[src/rtl/shift_ctrl.sv]
`default_nettype none
// ============================================================================
//  Module   : shift_ctrl
//  Brief    : Control stage ahead of the LED shift register. Synchronises the
//             board switches and direction button, debounces the button,
//             toggles the shift direction on each accepted press, and
//             produces a one-cycle shift strobe at one of four rates with
//             run/pause.
//  Revision : 1.0 - initial release
// ============================================================================
module shift_ctrl #(
    parameter int          NB_COUNTER = 32,
    parameter int unsigned LIMIT_0    = 2**20,
    parameter int unsigned LIMIT_1    = 2**22,
    parameter int unsigned LIMIT_2    = 2**24,
    parameter int unsigned LIMIT_3    = 2**26,
    parameter int unsigned DB_CYCLES  = 2**16
) (
    input  logic       clock,
    input  logic       i_reset,
    input  logic [2:0] i_sw,
    input  logic       i_btn_dir,
    output logic       o_enable,
    output logic       o_shift_dir,
    output logic       o_run
);

    // ------------------------------------------------------------------------
    // Constants
    // ------------------------------------------------------------------------
    // Terminal counts are pre-computed at NB_COUNTER width so every compare
    // in the prescaler is a plain unsigned equality.
    localparam logic [NB_COUNTER-1:0] LIMIT_M1_0 = NB_COUNTER'(LIMIT_0 - 1);
    localparam logic [NB_COUNTER-1:0] LIMIT_M1_1 = NB_COUNTER'(LIMIT_1 - 1);
    localparam logic [NB_COUNTER-1:0] LIMIT_M1_2 = NB_COUNTER'(LIMIT_2 - 1);
    localparam logic [NB_COUNTER-1:0] LIMIT_M1_3 = NB_COUNTER'(LIMIT_3 - 1);

    // The stability counter never exceeds DB_CYCLES-1.
    localparam int                NB_DB  = (DB_CYCLES > 1) ? $clog2(DB_CYCLES) : 1;
    localparam logic [NB_DB-1:0]  DB_TOP = NB_DB'(DB_CYCLES - 1);

    // Prescaler run/pause state. The state register doubles as the second
    // synchroniser stage of the run switch, so run_s is simply the state.
    localparam logic [0:0] ST_PAUSED  = 1'b0;
    localparam logic [0:0] ST_RUNNING = 1'b1;

    // ------------------------------------------------------------------------
    // Signals
    // ------------------------------------------------------------------------
    // Synchronisers
    logic [2:0]            sw_meta;
    logic [1:0]            sel_s;
    logic                  btn_meta;
    logic                  btn_s;

    // Run/pause FSM
    logic [0:0]            state;
    logic [0:0]            next_state;
    logic                  run_s;

    // Prescaler
    logic [1:0]            sel_q;
    logic [NB_COUNTER-1:0] count;
    logic [NB_COUNTER-1:0] count_next;
    logic [NB_COUNTER-1:0] limit_m1;
    logic                  enable_next;
    logic                  sel_change;

    // Debounce and direction
    logic                  btn_db;
    logic [NB_DB-1:0]      db_count;
    logic [NB_DB-1:0]      db_count_next;
    logic                  db_accept;
    logic                  shift_dir;
    logic                  enable;

    // ------------------------------------------------------------------------
    // Input synchronisation
    // ------------------------------------------------------------------------
    // Two-flop synchronisers for the asynchronous speed select and button.
    always_ff @(posedge clock or negedge i_reset) begin
        if (!i_reset) begin
            sw_meta  <= 3'b000;
            sel_s    <= 2'b00;
            btn_meta <= 1'b0;
            btn_s    <= 1'b0;
        end else begin
            sw_meta  <= i_sw;
            sel_s    <= sw_meta[2:1];
            btn_meta <= i_btn_dir;
            btn_s    <= btn_meta;
        end
    end

    // ------------------------------------------------------------------------
    // Run/pause FSM
    // ------------------------------------------------------------------------
    // State register: second stage of the run-switch synchroniser.
    always_ff @(posedge clock or negedge i_reset) begin
        if (!i_reset) begin
            state <= ST_PAUSED;
        end else begin
            state <= next_state;
        end
    end

    // Next state follows the first synchroniser stage of the run switch.
    always_comb begin
        next_state = ST_PAUSED;
        if (sw_meta[0]) begin
            next_state = ST_RUNNING;
        end
    end

    assign run_s = (state == ST_RUNNING);

    // Terminal-count select for the currently latched speed.
    always_comb begin
        limit_m1 = LIMIT_M1_0;
        case (sel_q)
            2'd0:    limit_m1 = LIMIT_M1_0;
            2'd1:    limit_m1 = LIMIT_M1_1;
            2'd2:    limit_m1 = LIMIT_M1_2;
            default: limit_m1 = LIMIT_M1_3;
        endcase
    end

    // Output decode: a speed change restarts the period and overrides any
    // pulse due on the same edge; pause holds the count without clearing it.
    always_comb begin
        sel_change  = (sel_s != sel_q);
        count_next  = count;
        enable_next = 1'b0;
        if (sel_change) begin
            count_next = '0;
        end else if (state == ST_RUNNING) begin
            if (count == limit_m1) begin
                count_next  = '0;
                enable_next = 1'b1;
            end else begin
                count_next = count + NB_COUNTER'(1);
            end
        end
    end

    // Prescaler registers. sel_q always ends up equal to sel_s: it either
    // already matches or it is the speed-change case that loads it.
    always_ff @(posedge clock or negedge i_reset) begin
        if (!i_reset) begin
            sel_q  <= 2'b00;
            count  <= '0;
            enable <= 1'b0;
        end else begin
            sel_q  <= sel_s;
            count  <= count_next;
            enable <= enable_next;
        end
    end

    // ------------------------------------------------------------------------
    // Button debounce and direction toggle
    // ------------------------------------------------------------------------
    // A new level is accepted once it has differed from the debounced level
    // on DB_CYCLES consecutive edges; any return to the old level restarts.
    always_comb begin
        db_accept     = 1'b0;
        db_count_next = '0;
        if (btn_s != btn_db) begin
            if (db_count == DB_TOP) begin
                db_accept = 1'b1;
            end else begin
                db_count_next = db_count + NB_DB'(1);
            end
        end
    end

    // Debounced level, stability count, and direction, which flips on the
    // same edge that the debounced level rises (a release never toggles).
    always_ff @(posedge clock or negedge i_reset) begin
        if (!i_reset) begin
            btn_db    <= 1'b0;
            db_count  <= '0;
            shift_dir <= 1'b1;
        end else begin
            db_count <= db_count_next;
            if (db_accept) begin
                btn_db <= btn_s;
                if (btn_s) begin
                    shift_dir <= ~shift_dir;
                end
            end
        end
    end

    // ------------------------------------------------------------------------
    // Outputs (all driven straight from flops)
    // ------------------------------------------------------------------------
    assign o_enable    = enable;
    assign o_shift_dir = shift_dir;
    assign o_run       = run_s;

endmodule
`default_nettype wire

[config.mk]
export PLATFORM = asap7
export DESIGN_NAME = shift_ctrl
export DESIGN_NICKNAME = d
export VERILOG_FILES = /design/src/rtl/shift_ctrl.sv
export SDC_FILE = /design/constraint.sdc
export NUM_CORES = 1
export LEC_CHECK = 0
export BUFFER_PORTS_ARGS = -buffer_cell BUFx4_ASAP7_75t_R
export CAP_MARGIN = 10
export CORE_ASPECT_RATIO = 0.8
export CORE_MARGIN = 1
export CORE_UTILIZATION = 60
export CORNER = BC
export CTS_CLUSTER_DIAMETER = 8
export DETAILED_ROUTE_END_ITERATION = 16
export MAX_ROUTING_LAYER = M5
export PLACE_DENSITY_LB_ADDON = 0.2
export SETUP_SLACK_MARGIN = 50.0
export SYNTH_ARGS = -nofsm -noshare
export SYNTH_HDL_FRONTEND = slang
export SYNTH_SLANG_ARGS = --single-unit
[constraint.sdc]
# times in ps, capacitances in fF
create_clock -name clock -period 360 [get_ports clock]
set_clock_uncertainty 20 [all_clocks]
set_input_delay 18 -clock clock [delete_from_list [all_inputs] [get_ports clock]]
set_output_delay 18 -clock clock [all_outputs]
set_load 0.5 [all_outputs]
[asap7_excerpts/config.mk]
# Some lines of asap7/config.mk
# A value set with ?= is a default, which the design's own settings replace.
export DONT_USE_CELLS          = *x1p*_ASAP7* *xp*_ASAP7*
export DONT_USE_CELLS          += SDF* ICG*
export IO_PLACER_H             ?= M4
export IO_PLACER_V             ?= M5
export PLACE_DENSITY ?= 0.60
export MIN_ROUTING_LAYER       ?= M2
export MIN_CLK_ROUTING_LAYER   ?= M4
export MAX_ROUTING_LAYER       ?= M7
[asap7_excerpts/tech.lef]
# Some lines of asap7/lef/asap7_tech_1x_201209.lef
LAYER M1
  TYPE ROUTING ;
  DIRECTION VERTICAL ;
  PITCH 0.036 ;
  WIDTH 0.018 ;
END M1
LAYER M2
  TYPE ROUTING ;
  DIRECTION HORIZONTAL ;
  WIDTH 0.018 ;
  PITCH 0.045 0.036 ;
END M2
LAYER M3
  TYPE ROUTING ;
  DIRECTION VERTICAL ;
  PITCH 0.036 ;
  WIDTH 0.018 ;
END M3
LAYER M4
  TYPE ROUTING ;
  DIRECTION HORIZONTAL ;
  PITCH 0.048 ;
  WIDTH 0.024 ;
END M4
LAYER M5
  TYPE ROUTING ;
  DIRECTION VERTICAL ;
  PITCH 0.048 ;
  WIDTH 0.024 ;
END M5
LAYER M6
  TYPE ROUTING ;
  DIRECTION HORIZONTAL ;
  PITCH 0.064 ;
  WIDTH 0.032 ;
END M6
LAYER M7
  TYPE ROUTING ;
  DIRECTION VERTICAL ;
  PITCH 0.064 ;
  WIDTH 0.032 ;
  TYPE ROUTING ;
  DIRECTION VERTICAL ;
END M7
# Some lines of asap7/lef/asap7sc7p5t_28_R_1x_220121a.lef
SITE asap7sc7p5t
  CLASS CORE ;
  SIZE 0.054 BY 0.270 ;
END asap7sc7p5t
[asap7_excerpts/setRC.tcl]
# Some lines of asap7/setRC.tcl
# Resistance in kohm and capacitance in fF, per um of wire. Final timing uses extracted values instead.
set_layer_rc -layer M2 -resistance 4.62311E-02 -capacitance 1.84542E-01
set_layer_rc -layer M3 -resistance 3.63251E-02 -capacitance 1.53955E-01
set_layer_rc -layer M4 -resistance 2.03083E-02 -capacitance 1.89434E-01
set_layer_rc -layer M5 -resistance 1.93005E-02 -capacitance 1.71593E-01
set_layer_rc -layer M6 -resistance 1.18619E-02 -capacitance 1.76146E-01
set_layer_rc -layer M7 -resistance 1.25311E-02 -capacitance 1.47030E-01
set_wire_rc -signal -resistance 3.23151E-02 -capacitance 1.73323E-01
set_wire_rc -clock -resistance 5.13971E-02 -capacitance 1.44549E-01
[asap7_excerpts/cells.lib]
/* Excerpt of the cell library that the flow read, with its values unchanged. It holds, for a
   selection of cell families, the type with the most total area after synthesis of run 1. It also
   covers part of the worst setup path after synthesis of run 1. Some of that path's arcs have their
   delay table, with only the index points near the path's slews and loads. The other tables are
   samples, cut to their first index points. All files have the units and conditions of the first.
   Other cells, attributes and tables are omitted. */
/* asap7/lib/NLDM/asap7sc7p5t_SIMPLE_RVT_FF_nldm_211120.lib.gz */
library (asap7sc7p5t_SIMPLE_RVT_FF_nldm_250407) {
  delay_model : table_lookup;
  capacitive_load_unit (1,ff);
  leakage_power_unit : "1pW";
  time_unit : "1ps";
  voltage_unit : "1V";
  nom_temperature : 0;
  nom_voltage : 0.77;
  operating_conditions (FF_0.77_0) {
    process : 1;
    temperature : 0;
    voltage : 0.77;
  }
  lu_table_template (delay_template_7x7) {
    variable_1 : input_net_transition;
    variable_2 : total_output_net_capacitance;
  }
  cell (AND3x1_ASAP7_75t_R) {
    area : 0.08748;
    cell_leakage_power : 64.4823;
    leakage_power () {
      value : 64.4823;
    }
    pin (Y) {
      direction : output;
      function : "(A * B * C)";
      max_capacitance : 46.08;
    }
    pin (A) {
      direction : input;
      capacitance : 0.653322;
    }
    pin (B) {
      direction : input;
      capacitance : 0.612447;
    }
    pin (C) {
      direction : input;
      capacitance : 0.645417;
    }
  }
  cell (NAND2x1_ASAP7_75t_R) {
    area : 0.08748;
    cell_leakage_power : 73.0228;
    leakage_power () {
      value : 73.0228;
    }
    pin (Y) {
      direction : output;
      function : "(!A) + (!B)";
      max_capacitance : 46.08;
    }
    pin (A) {
      direction : input;
      capacitance : 1.07898;
    }
    pin (B) {
      direction : input;
      capacitance : 1.08055;
    }
  }
  cell (OR4x1_ASAP7_75t_R) {
    area : 0.10206;
    cell_leakage_power : 68.2901;
    leakage_power () {
      value : 68.2901;
    }
    pin (Y) {
      direction : output;
      function : "(A) + (B) + (C) + (D)";
      max_capacitance : 46.08;
      timing () {
        related_pin : "C";
        timing_sense : positive_unate;
        timing_type : combinational;
        cell_fall (delay_template_7x7) {
          index_1 ("10, 20, 40, 80");
          index_2 ("2.88, 5.76");
          values ( \
            "33.4832, 41.4054", \
            "35.2469, 43.1719", \
            "38.3894, 46.3987", \
            "43.2666, 51.441" \
          );
        }
      }
    }
    pin (A) {
      direction : input;
      capacitance : 0.65693;
    }
    pin (B) {
      direction : input;
      capacitance : 0.613645;
    }
    pin (C) {
      direction : input;
      capacitance : 0.612334;
    }
    pin (D) {
      direction : input;
      capacitance : 0.630443;
    }
  }
  cell (OR5x1_ASAP7_75t_R) {
    area : 0.11664;
    pin (Y) {
      direction : output;
      function : "(A) + (B) + (C) + (D) + (E)";
      max_capacitance : 46.08;
      timing () {
        related_pin : "E";
        timing_sense : positive_unate;
        timing_type : combinational;
        cell_fall (delay_template_7x7) {
          index_1 ("20, 40");
          index_2 ("2.88, 5.76");
          values ( \
            "42.1233, 50.6051", \
            "44.5211, 53.0345" \
          );
        }
      }
    }
    pin (A) {
      direction : input;
      capacitance : 0.56734;
    }
    pin (B) {
      direction : input;
      capacitance : 0.522478;
    }
    pin (C) {
      direction : input;
      capacitance : 0.520474;
    }
    pin (D) {
      direction : input;
      capacitance : 0.52088;
    }
    pin (E) {
      direction : input;
      capacitance : 0.561649;
    }
  }
  cell (OR5x2_ASAP7_75t_R) {
    area : 0.13122;
    pin (Y) {
      direction : output;
      function : "(A) + (B) + (C) + (D) + (E)";
      max_capacitance : 92.16;
      timing () {
        related_pin : "E";
        timing_sense : positive_unate;
        timing_type : combinational;
        cell_fall (delay_template_7x7) {
          index_1 ("20, 40");
          index_2 ("1.44, 2.88, 5.76");
          values ( \
            "41.0687, 44.6497, 50.3752", \
            "43.5211, 47.094, 52.8211" \
          );
        }
      }
    }
    pin (A) {
      direction : input;
      capacitance : 0.567263;
    }
    pin (B) {
      direction : input;
      capacitance : 0.522543;
    }
    pin (C) {
      direction : input;
      capacitance : 0.520554;
    }
    pin (D) {
      direction : input;
      capacitance : 0.52043;
    }
    pin (E) {
      direction : input;
      capacitance : 0.562403;
    }
  }
  cell (XNOR2x1_ASAP7_75t_R) {
    area : 0.17496;
    pin (Y) {
      direction : output;
      function : "(A * B) + (!A * !B)";
      max_capacitance : 46.08;
      timing () {
        related_pin : "B";
        timing_sense : non_unate;
        timing_type : combinational;
        cell_rise (delay_template_7x7) {
          index_1 ("10, 20");
          index_2 ("0.72, 1.44, 2.88");
          values ( \
            "8.69749, 10.626, 14.3929", \
            "10.4827, 12.7339, 16.782" \
          );
        }
      }
    }
    pin (A) {
      direction : input;
      capacitance : 1.68122;
    }
    pin (B) {
      direction : input;
      capacitance : 1.69924;
    }
  }
  cell (XOR2x2_ASAP7_75t_R) {
    area : 0.16038;
    cell_leakage_power : 157.72;
    leakage_power () {
      value : 157.72;
    }
    pin (Y) {
      direction : output;
      function : "(A * !B) + (!A * B)";
      max_capacitance : 92.16;
    }
    pin (A) {
      direction : input;
      capacitance : 0.995826;
    }
    pin (B) {
      direction : input;
      capacitance : 1.08174;
    }
  }
}
/* asap7/lib/NLDM/asap7sc7p5t_SEQ_RVT_FF_nldm_220123.lib */
library (asap7sc7p5t_SEQ_RVT_FF_nldm_220123) {
  lu_table_template (delay_template_7x7) {
    variable_1 : input_net_transition;
    variable_2 : total_output_net_capacitance;
  }
  power_lut_template (passive_power_template_7x1) {
    variable_1 : input_transition_time;
  }
  cell (DFFASRHQNx1_ASAP7_75t_R) {
    area : 0.37908;
    leakage_power () {
      value : 190.671;
    }
    pin (QN) {
      direction : output;
      function : "IQN";
      max_capacitance : 46.08;
      timing () {
        related_pin : "CLK";
        timing_sense : non_unate;
        timing_type : rising_edge;
        cell_fall (delay_template_7x7) {
          index_1 ("5, 10, 20");
          index_2 ("2.88, 5.76");
          values ( \
            "46.7566, 56.3899", \
            "48.2945, 57.9249", \
            "51.0991, 60.73" \
          );
        }
      }
    }
    pin (CLK) {
      direction : input;
      capacitance : 0.503152;
      internal_power () {
        when : "(!D * !RESETN * !SETN * !QN)";
        rise_power (passive_power_template_7x1) {
          index_1 ("5, 10");
          values ( \
            "0.3345, 0.32966" \
          );
        }
      }
    }
    pin (D) {
      direction : input;
      capacitance : 0.623429;
    }
    pin (RESETN) {
      direction : input;
      capacitance : 0.802909;
    }
    pin (SETN) {
      direction : input;
      capacitance : 1.16446;
    }
    ff (IQN,IQNN) {
      clear : "!SETN";
      clocked_on : "CLK";
      next_state : "!D";
      preset : "!RESETN";
    }
  }
}
### Yosys cells after proc, flatten, opt, wreduce, memory -nomap -nowiden

Index checks and enable logic that the tools add are counted.

| storage, ports and cells | value |
|---|---|
| register bits | 61 |
| word-level logic and storage cells | 35 |

| operators by class | value |
|---|---|
| add/subtract/negate cells | 2 |
| eq/ne operators | 6 |
| muxes and demuxes | 12 |
| bitwise logic cells | 1 |
| reduce and logical (&&, ||, !) cells | 3 |

Operator list:

| kind | count |
|---|---|
| 32-bit 2-to-1 mux | 3 |
| 26-bit case mux with 3 select lines | 1 |
| 32-bit by 1-bit adder with 32-bit output, second input constant | 1 |
| 32-bit == test | 1 |
| 16-bit 2-to-1 mux | 2 |
| 16-bit by 1-bit adder with 16-bit output, second input constant | 1 |
| 16-bit == test, second input constant | 1 |
| 1-bit 2-to-1 mux | 6 |
| 2-bit by 1-bit == test with 1-bit output, second input constant | 1 |
| 2-bit == test, second input constant | 1 |
| 2-bit zero test | 1 |
| 2-bit inequality test | 1 |
| 2-bit AND reduction | 1 |
| 2-bit nonzero test | 1 |
| 1-bit inequality test | 1 |
| 1-bit inverter | 1 |

### Depth between registers and ports, before layout

Gate-level depths: netlist of run 1.

| depth | value |
|---|---|
| depth in word-level cells | 6 |
| gate-level depth with buffers | 8 |
| depth with buffers taken out | 5 |

### Worst setup path after synthesis of run 1

No wires, ideal clock.

| path | value |
|---|---|
| kind | register -> register |
| start point | register db_count[0] |
| end point | register shift_dir, in the netlist o_shift_dir |
| setup time | 15.2 ps |
| arrival | 225.3 ps |
| path slack | 99.6 ps |
| cell stages (with the launch flop) | 6 |
| path buffers | 0 |
| period minus slack after synthesis | 260.4 ps |
| cells stage by stage | DFFASRHQNx1 OR5x1 OR5x2 OR4x1 OR4x1 XNOR2x1 |

| between the ends | value |
|---|---|
| longest elaborated chain between the ends | 4 |

Ends and longest elaborated chain:

| what | RTL line | RTL |
|---|---|---|
| start: declaration | 71 | `logic [NB_DB-1:0] db_count;` |
| start signal: assignment | 185 | `db_count <= db_count_next;` |
| 16-bit == test | 169 | `if (db_count == DB_TOP) begin` |
| 1-bit 2-to-1 mux | 169 |  |
| 1-bit 2-to-1 mux | 168 | `if (btn_s != btn_db) begin` |
| 2-bit AND reduction (no line) | -- |  |
| end signal: assignment | 189 | `shift_dir <= ~shift_dir;` |
| end: declaration | 74 | `logic shift_dir;` |

No other way between the ends.
A chain may end at the register's enable or synchronous reset.

### Worst setup path after layout of run 1

| path | value |
|---|---|
| start point | register count[0] |
| end point | register count[31] |

| between the ends | value |
|---|---|
| longest elaborated chain between the ends | 4 |
| elaborated cells between the ends (all ways) | 5 |
| classes of those cells | 1 x add/sub; 1 x eq/ne; 3 x mux |

Ends and longest elaborated chain:

| what | RTL line | RTL |
|---|---|---|
| start: declaration | 63 | `logic [NB_COUNTER-1:0] count;` |
| start signal: assignment | 155 | `count <= count_next;` |
| 32-bit by 1-bit adder with 32-bit output / 32-bit == test (equally long branches) | 141, 137 |  |
| 32-bit 2-to-1 mux (*) | 137 | `if (count == limit_m1) begin` |
| 32-bit 2-to-1 mux (*) | 136 | `end else if (state == ST_RUNNING) begin` |
| 32-bit 2-to-1 mux (*) | 134 | `if (sel_change) begin` |

Every way passes the cells marked *; elsewhere a longest branch is shown, timed or not. The select of a mux whose other input is x is not followed.

### The excerpt's cells in the synthesized netlist of run 1

Cells by type:

| cell | count | area of all instances (um2) |
|---|---|---|
| DFFASRHQNx1 | 61 | 23.124 |
| AND3x1 | 32 | 2.799 |
| XOR2x2 | 16 | 2.566 |
| OR4x1 | 20 | 2.041 |
| NAND2x1 | 19 | 1.662 |
| OR5x1 | 8 | 0.933 |
| XNOR2x1 | 1 | 0.175 |
| OR5x2 | 1 | 0.131 |
| other types (17) | 105 | 9.667 |
| all cells | 263 | 43.098 |

### Worst setup path after synthesis of run 1, arc by arc

No wires, ideal clock.

| start of the path | value |
|---|---|
| kind | register -> register |
| clock arrival at the launching flip-flop | 0.0 ps |

Arc by arc:

| cell | pins | edges | slew at the input (ps) | output load (fF) | arc delay (ps) | output arrival (ps) |
|---|---|---|---|---|---|---|
| DFFASRHQNx1 | CLK to QN | rise to fall | 0.0 | 3.92 | 48.7 | 48.7 |
| OR5x1 | E to Y | fall to fall | 31.7 | 3.96 | 46.7 | 95.4 |
| OR5x2 | E to Y | fall to fall | 27.8 | 4.72 | 49.3 | 144.7 |
| OR4x1 | C to Y | fall to fall | 22.9 | 4.06 | 38.9 | 183.6 |
| OR4x1 | D to Y | fall to fall | 26.4 | 1.70 | 32.3 | 215.9 |
| XNOR2x1 | B to Y | fall to rise | 15.2 | 0.62 | 9.3 | 225.3 |

| end of the path | value |
|---|---|
| arrival | 225.3 ps |
| data required time | 324.8 ps |
| path slack | 99.6 ps |

==> results.md, run 1 <==
- Status: complete, no violations
- Core area: 68.50 µm²
- Most frequent cells in the layout: 61 x DFFASRHQNx1, 61 x TIEHIx1, 32 x AND3x1, 31 x BUFx2, 21 x OR3x1
- Final slew viol count: 0
- Hold Path Stages: 1
- Buffers on Ports: 8
- Final Critical Period: 302.0 ps
- Total number of vias: 2,803
- Max Clk Rate: 3311 MHz
- Worst min path class: reg2reg
- Io pins: 9
- Num CTS Buffers: 9
- Switch Pwr: 0.1325 mW
- Syn Area/Cell: 0.1639 µm²
- Synth warn: 1
- Critical path required time: 373 ps
- Final setup fails: 0
- Initial Util: 62.92%
- Wl on M2: 268 µm
- Cell count after synthesis: 263
- Share of post-route cells with drive strength above 1: 27.98%
- Reg2Reg Depth: 5
- Total wire length: 689 µm
- Post-synthesis sequential area ratio: 53.65%
- Drt pass-1 iters: 3
- Hold-fix buffers at CTS: 21
- H-tree depth: 3
- Area delta synth->final: 17.12%
- Area share of fa/ha/maj cells after synthesis: 0%
- Worst-path fanout max: 19
- Compound-Gate Fraction of Synth Area: 6.969%
- # nets final: 362
- Lkg Pwr: 21.53 nW
- Final ANT Viol Nets: 0
- Post-Route Setup TNS: 0 ps
- Vias in the first global route: 2,528
- Reg-to-Reg End: count[31]
- Clk sink count: 61
- Die Y: 9.580 µm
- Cell row count: 27
- Hpwl dp: 443.3 µm
- Hold endpoint: sel_s[1]
- Yosys reg bits: 61
- CTS tree: built
- Vias per cell: 6.754
- Post-synthesis simple-gate area fraction: 29.09%
- Total gr overflow: 0
- Synth Cell Area: 43.10 µm²
- Cell Int Power: 0.2302 mW
- GPL Wtd Cong: 0.5720
- XOR/XNOR Fraction of Synth Area: 7.104%
- Root buf cell: BUFx2
- Antenna cells: 0
- Routed wl M4: 66 µm
- Post-route clock period utilization: 83.89%
- Worst-margin pin slew: 206.0 ps
- WL M3: 339 µm
- Place WS: 65.41 ps
- Max IR drop VDD: 2293 µV
- Clock Tree Buf Depth: 2
- Worst-path clk slew: 27 ps
- Largest family of logic cells by synthesized area: simple AND/OR/NAND/NOR gates
- GRT Total Usage: 10.60%
- Combinational power share: 10.0%
- PnR worst setup slack: 58.01 ps
- Pwr dens: 7186 nW/µm²
- Clock power share: 46.8%
- Post-CTS sizing: 0
- Seq pwr share: 43.3%
- Sw Ratio: 36.53%
- Max Cap Viol: 0
- First-pass GRT wire length: 1138 µm
- Reg2reg start: count[0]
- CP startpoint kind: flip-flop
- Kind of critical path: reg2reg
- Synth unique cells: 25
- Wire per inst: 1.660 µm
- Final Hold Vio Count: 0
- Die area: 109.9 µm²
- Die W: 11.48 µm
- Clk Latency, worst-skew pair: 47 ps
- CP endpoint kind: flip-flop
- Fillers: 333
- RSZ-0062 raised after global routing: false
- Postcts setup bufs: 0
- Initial DRC count: 87
- Largest net degree at the start of global routing: 62
- Post-route DRC: 0
- Hold path start: sw_meta[2]
- Worst path arrival time: 315 ps
- Slew headroom: 35.64%
- Reg2Reg Setup Slack: 58 ps
-- layer usage --
layer  up-vias  global-route usage [%]  share of wire [%]
M1        1048                       -                  -
M2        1573                   19.67                 39
M3         166                   15.20                 49
M4          16                   2.511                9.6
M5           0                   2.723                2.0
M6           0                       -                  0
M7           -                       -                  0
-- registers in the layout, indices dropped and copies added (netlist names), 2 cells and up --
name,flops
sel_s,2
count,32
db_count,16
sel_q,2
sw_meta,3
-- cells by family (layout without fill, tap and decap cells) --
group / Yosys count / after routing
xor gates and xnor gates: 19 / 19
and+or+nand+nor: 135 / 135
DFF: 61 / 61
buffers and inverters: 22 / 60
other: 1 / 61
AOI/OAI and AO/OA: 25 / 25
-- worst max-delay path by stage --
stage	to	slack, ps	depth (start not counted)	startpoint
2_1_floorplan	o_shift_dir	100	5	db_count[0]
5_1_grt	count[31]	52	5	count[0]
4_1_cts	count[31]	60	5	count[0]
3_5_place_dp	count[31]	65	5	count[0]
6_report	count[31]	58	5	count[0]
3_3_place_gp	count[31]	69	5	count[0]
-- power groups by stage --
| stage | combinational (mW) | clock, mW | sequential, mW |
|---|---|---|---|
| after CTS | 0.0354 | 0.171 | 0.157 |
| after floorplan | 0.0226 | 0 | 0.161 |
| after global placement | 0.0303 | 0 | 0.162 |
| after global routing | 0.0381 | 0.178 | 0.157 |
| final | 0.0361 | 0.170 | 0.157 |
| after detailed placement | 0.0305 | 0 | 0.162 |
-- stage by stage --
stage	cells	instance area, µm²	power (mW)	hold slack [ps]	utilization (%)
after floorplan	323	45.72	0.1839	-27.79	-
after global placement	377	47.44	0.1921	4.258	69.26
after detailed placement	377	47.44	0.1923	4.285	69.26
after CTS	414	50.40	0.3636	0.09250	73.58
after global routing	415	50.48	0.3734	8.048	73.69
final	415	50.48	0.3627	7.320	73.69
-- cell type report --
class	count	area (µm²)	area share, %
Sequential cell	61	23.12	45.81
Multi-Input combinational cell	179	18.60	36.86
Tie cell	61	2.668	5.286
Timing Repair Buffer	31	2.508	4.968
Tap cell	54	1.575	3.120
Clock buffer	10	0.8894	1.762
Inverter	13	0.5686	1.127
Clock inverter	6	0.5395	1.069
-- synth_stat cells, drive strengths merged --
master / n / area share (%)
INV: 13 / 1.3
AND4: 1 / 0.24
AND2: 18 / 3.7
NOR3: 2 / 0.74
TIEHI: 1 / 0.10
OR5: 9 / 2.5
XNOR2: 3 / 1.2
OA211: 5 / 1.4
BUF: 9 / 1.8
OAI21: 13 / 3.5
OR2: 9 / 1.8
NOR2: 4 / 0.81
AND3: 32 / 6.5
OA221: 1 / 0.54
OA21: 2 / 0.47
OR4: 20 / 4.7
DFFASRHQN: 61 / 54
AOI21: 4 / 1.1
XOR2: 16 / 6.0
OR3: 21 / 4.3
NAND2: 19 / 3.9
-- worst max-delay path: stages (launching register included) --
cell	delay, ps
DFFASRHQNx1	59
OR5x1	50
OR4x1	68
OR5x1	48
XOR2x2	27
AND2x2	14
No activity file was read; power rests on OpenSTA's default activity.
==> run 2: changes to the inputs <==
--- a/config.mk
+++ b/config.mk
@@ -9,7 +9,7 @@
 export CAP_MARGIN = 10
 export CORE_ASPECT_RATIO = 0.8
 export CORE_MARGIN = 1
-export CORE_UTILIZATION = 60
+export CORE_UTILIZATION = 56
 export CORNER = BC
 export CTS_CLUSTER_DIAMETER = 8
 export DETAILED_ROUTE_END_ITERATION = 16
==> constraint.sdc (replaced) <==
# times in ps, capacitances in fF
create_clock -name clock -period 250 [get_ports clock]
set_clock_uncertainty 20 [all_clocks]
set_input_delay 12.5 -clock clock [delete_from_list [all_inputs] [get_ports clock]]
set_output_delay 12.5 -clock clock [all_outputs]
set_load 0.5 [all_outputs]
==> results.md, run 2 (same netlist as run 1, synthesis figures left out) <==
- CTS tree: built
- Buffers on Ports: 8
- Worst-path clk slew: 25 ps
- Post-route cell area: 55.45 µm²
- Root buf cell: BUFx2
- Final ANT Viol Nets: 0
- Final Hold Vio Count: 0
- Hpwl dp: 495.9 µm
- # nets final: 411
- Pwr dens: 9560 nW/µm²
- Post-Route Setup TNS: 0 ps
- Worst min path class: in2reg
- Die W: 11.81 µm
- Wire per inst: 1.594 µm
- Place WS: 15.46 ps
- Post-route DRC: 0
- Max Cap Viol: 0
- Share of post-route cells with drive strength above 1: 37.56%
- GPL Wtd Cong: 0.5763
- GRT Total Usage: 10.71%
- Cell row count: 28
- Total power: 0.5301 mW
- Clk Latency, worst-skew pair: 45 ps
- Final setup fails: 0
- Status: complete, no violations
- Most frequent cells in the layout: 61 x DFFASRHQNx1, 61 x TIEHIx1, 45 x BUFx3, 32 x AND3x1, 31 x BUFx2
- Register with the most flip-flops: count
- Biggest regs: count: 32 flops, db_count: 16 flops, sw_meta: 3 flops
- Total gr overflow: 0
- CP endpoint kind: flip-flop
- RSZ-0062 raised after global routing: true
- Max IR drop VDD: 3496 µV
- CP startpoint kind: flip-flop
- Worst path arrival time: 250 ps
- PnR worst setup slack: 11.94 ps
- Max reg flops: 32
- Vias in the first global route: 2,737
- Total wire length: 743 µm
- Lkg Pwr: 29.89 nW
- Placed inst area: 49.85 µm²
- Clk sink count: 61
- Total number of vias: 3,016
- Die area: 116.3 µm²
- Drt pass-1 iters: 3
- Kind of critical path: reg2reg
- H-tree depth: 3
- Slew headroom: 38.59%
- Vias per cell: 6.472
- Antenna cells: 0
- Num CTS Buffers: 9
- Final slew viol count: 0
- Worst-path fanout max: 12
- Final Critical Period: 238.1 ps
- Initial DRC count: 88
- Clock Tree Buf Depth: 2
- Max Clk Rate: 4201 MHz
- Area delta synth->final: 28.65%
- Critical path required time: 262 ps
- Die Y: 9.846 µm
- Core area: 73.89 µm²
- Finished Layout Cells: 466
- Worst-margin pin slew: 196.5 ps
- Largest net degree at the start of global routing: 62
- Post-route clock period utilization: 95.23%
- Io pins: 9
- Initial Util: 58.33%
- DP Cell Count: 405
- First-pass GRT wire length: 1229 µm
[run 2: changes by cell type in the layout (fill, tap and decap cells not counted), sizes merged]
cell  change
INV       -1
BUF      +50
[run 2: per-stage QoR]
stage | util (%) | hold slack [ps]
after floorplan | - | -33.29
after global placement | 67.46 | -1.243
after detailed placement | 67.46 | -1.192
after CTS | 73.66 | 6.886
after global routing | 75.04 | 5.621
final | 75.04 | 8.678
[run 2: worst max-delay path, cell delays in order (launching register included)]
cell	delay [ps]
DFFASRHQNx1	50
OR5x1	38
OR4x1	36
BUFx6f	20
OR5x1	32
NAND2x1	10
AND3x1	18
[run 2: layout make-up]
cell class                 instances  area (µm²)
timing repair buffer              80       7.086
tie                               61       2.668
tap                               56       1.633
fill                             348       18.44
multi-input combinational        179       18.91
inverter                          13      0.5686
clock buffer                      11       1.064
clock inverter                     5      0.3937
sequential                        61       23.12
[run 2: worst paths after layout]
check / start / end / slack [ps] / cells past startpoint
worst max-delay path: count[1] / count[13] / 12 / 6
worst min-delay path: i_sw[1] / sw_meta[1] / 9 / 6
worst max register to register: count[1] / count[13] / 12 / 6
worst min register to register: btn_meta / btn_s / 11 / 1
max in group asynchronous: i_reset / o_shift_dir / 121 / 3
min in group asynchronous: i_reset / sw_meta[2] / 13 / 3
[run 2: where the power goes]
part           internal, mW  switching (mW)
logic                0.0240          0.0370
registers             0.220         0.00325
clock network         0.104           0.142
total                 0.348           0.182
[run 2: metal layers]
metal | up-vias | wire, µm | part of all wire [%] | track usage [%]
M7 | - | 0 | 0 | -
M6 | 0 | 0 | 0 | -
M5 | 0 | 13 | 1.7 | 2.141
M4 | 16 | 66 | 8.9 | 2.446
M3 | 147 | 378 | 51 | 16.52
M2 | 1707 | 284 | 38 | 19.18
M1 | 1146 | - | - | -
[run 2: timing repair]
action                     4_1_cts  5_1_grt
hold endpoints to repair        65        0
gates resized for setup          3        4
pin swaps                        8       12
hold buffers                    22        0
setup buffers                   15        8
setup endpoints to repair       35       37
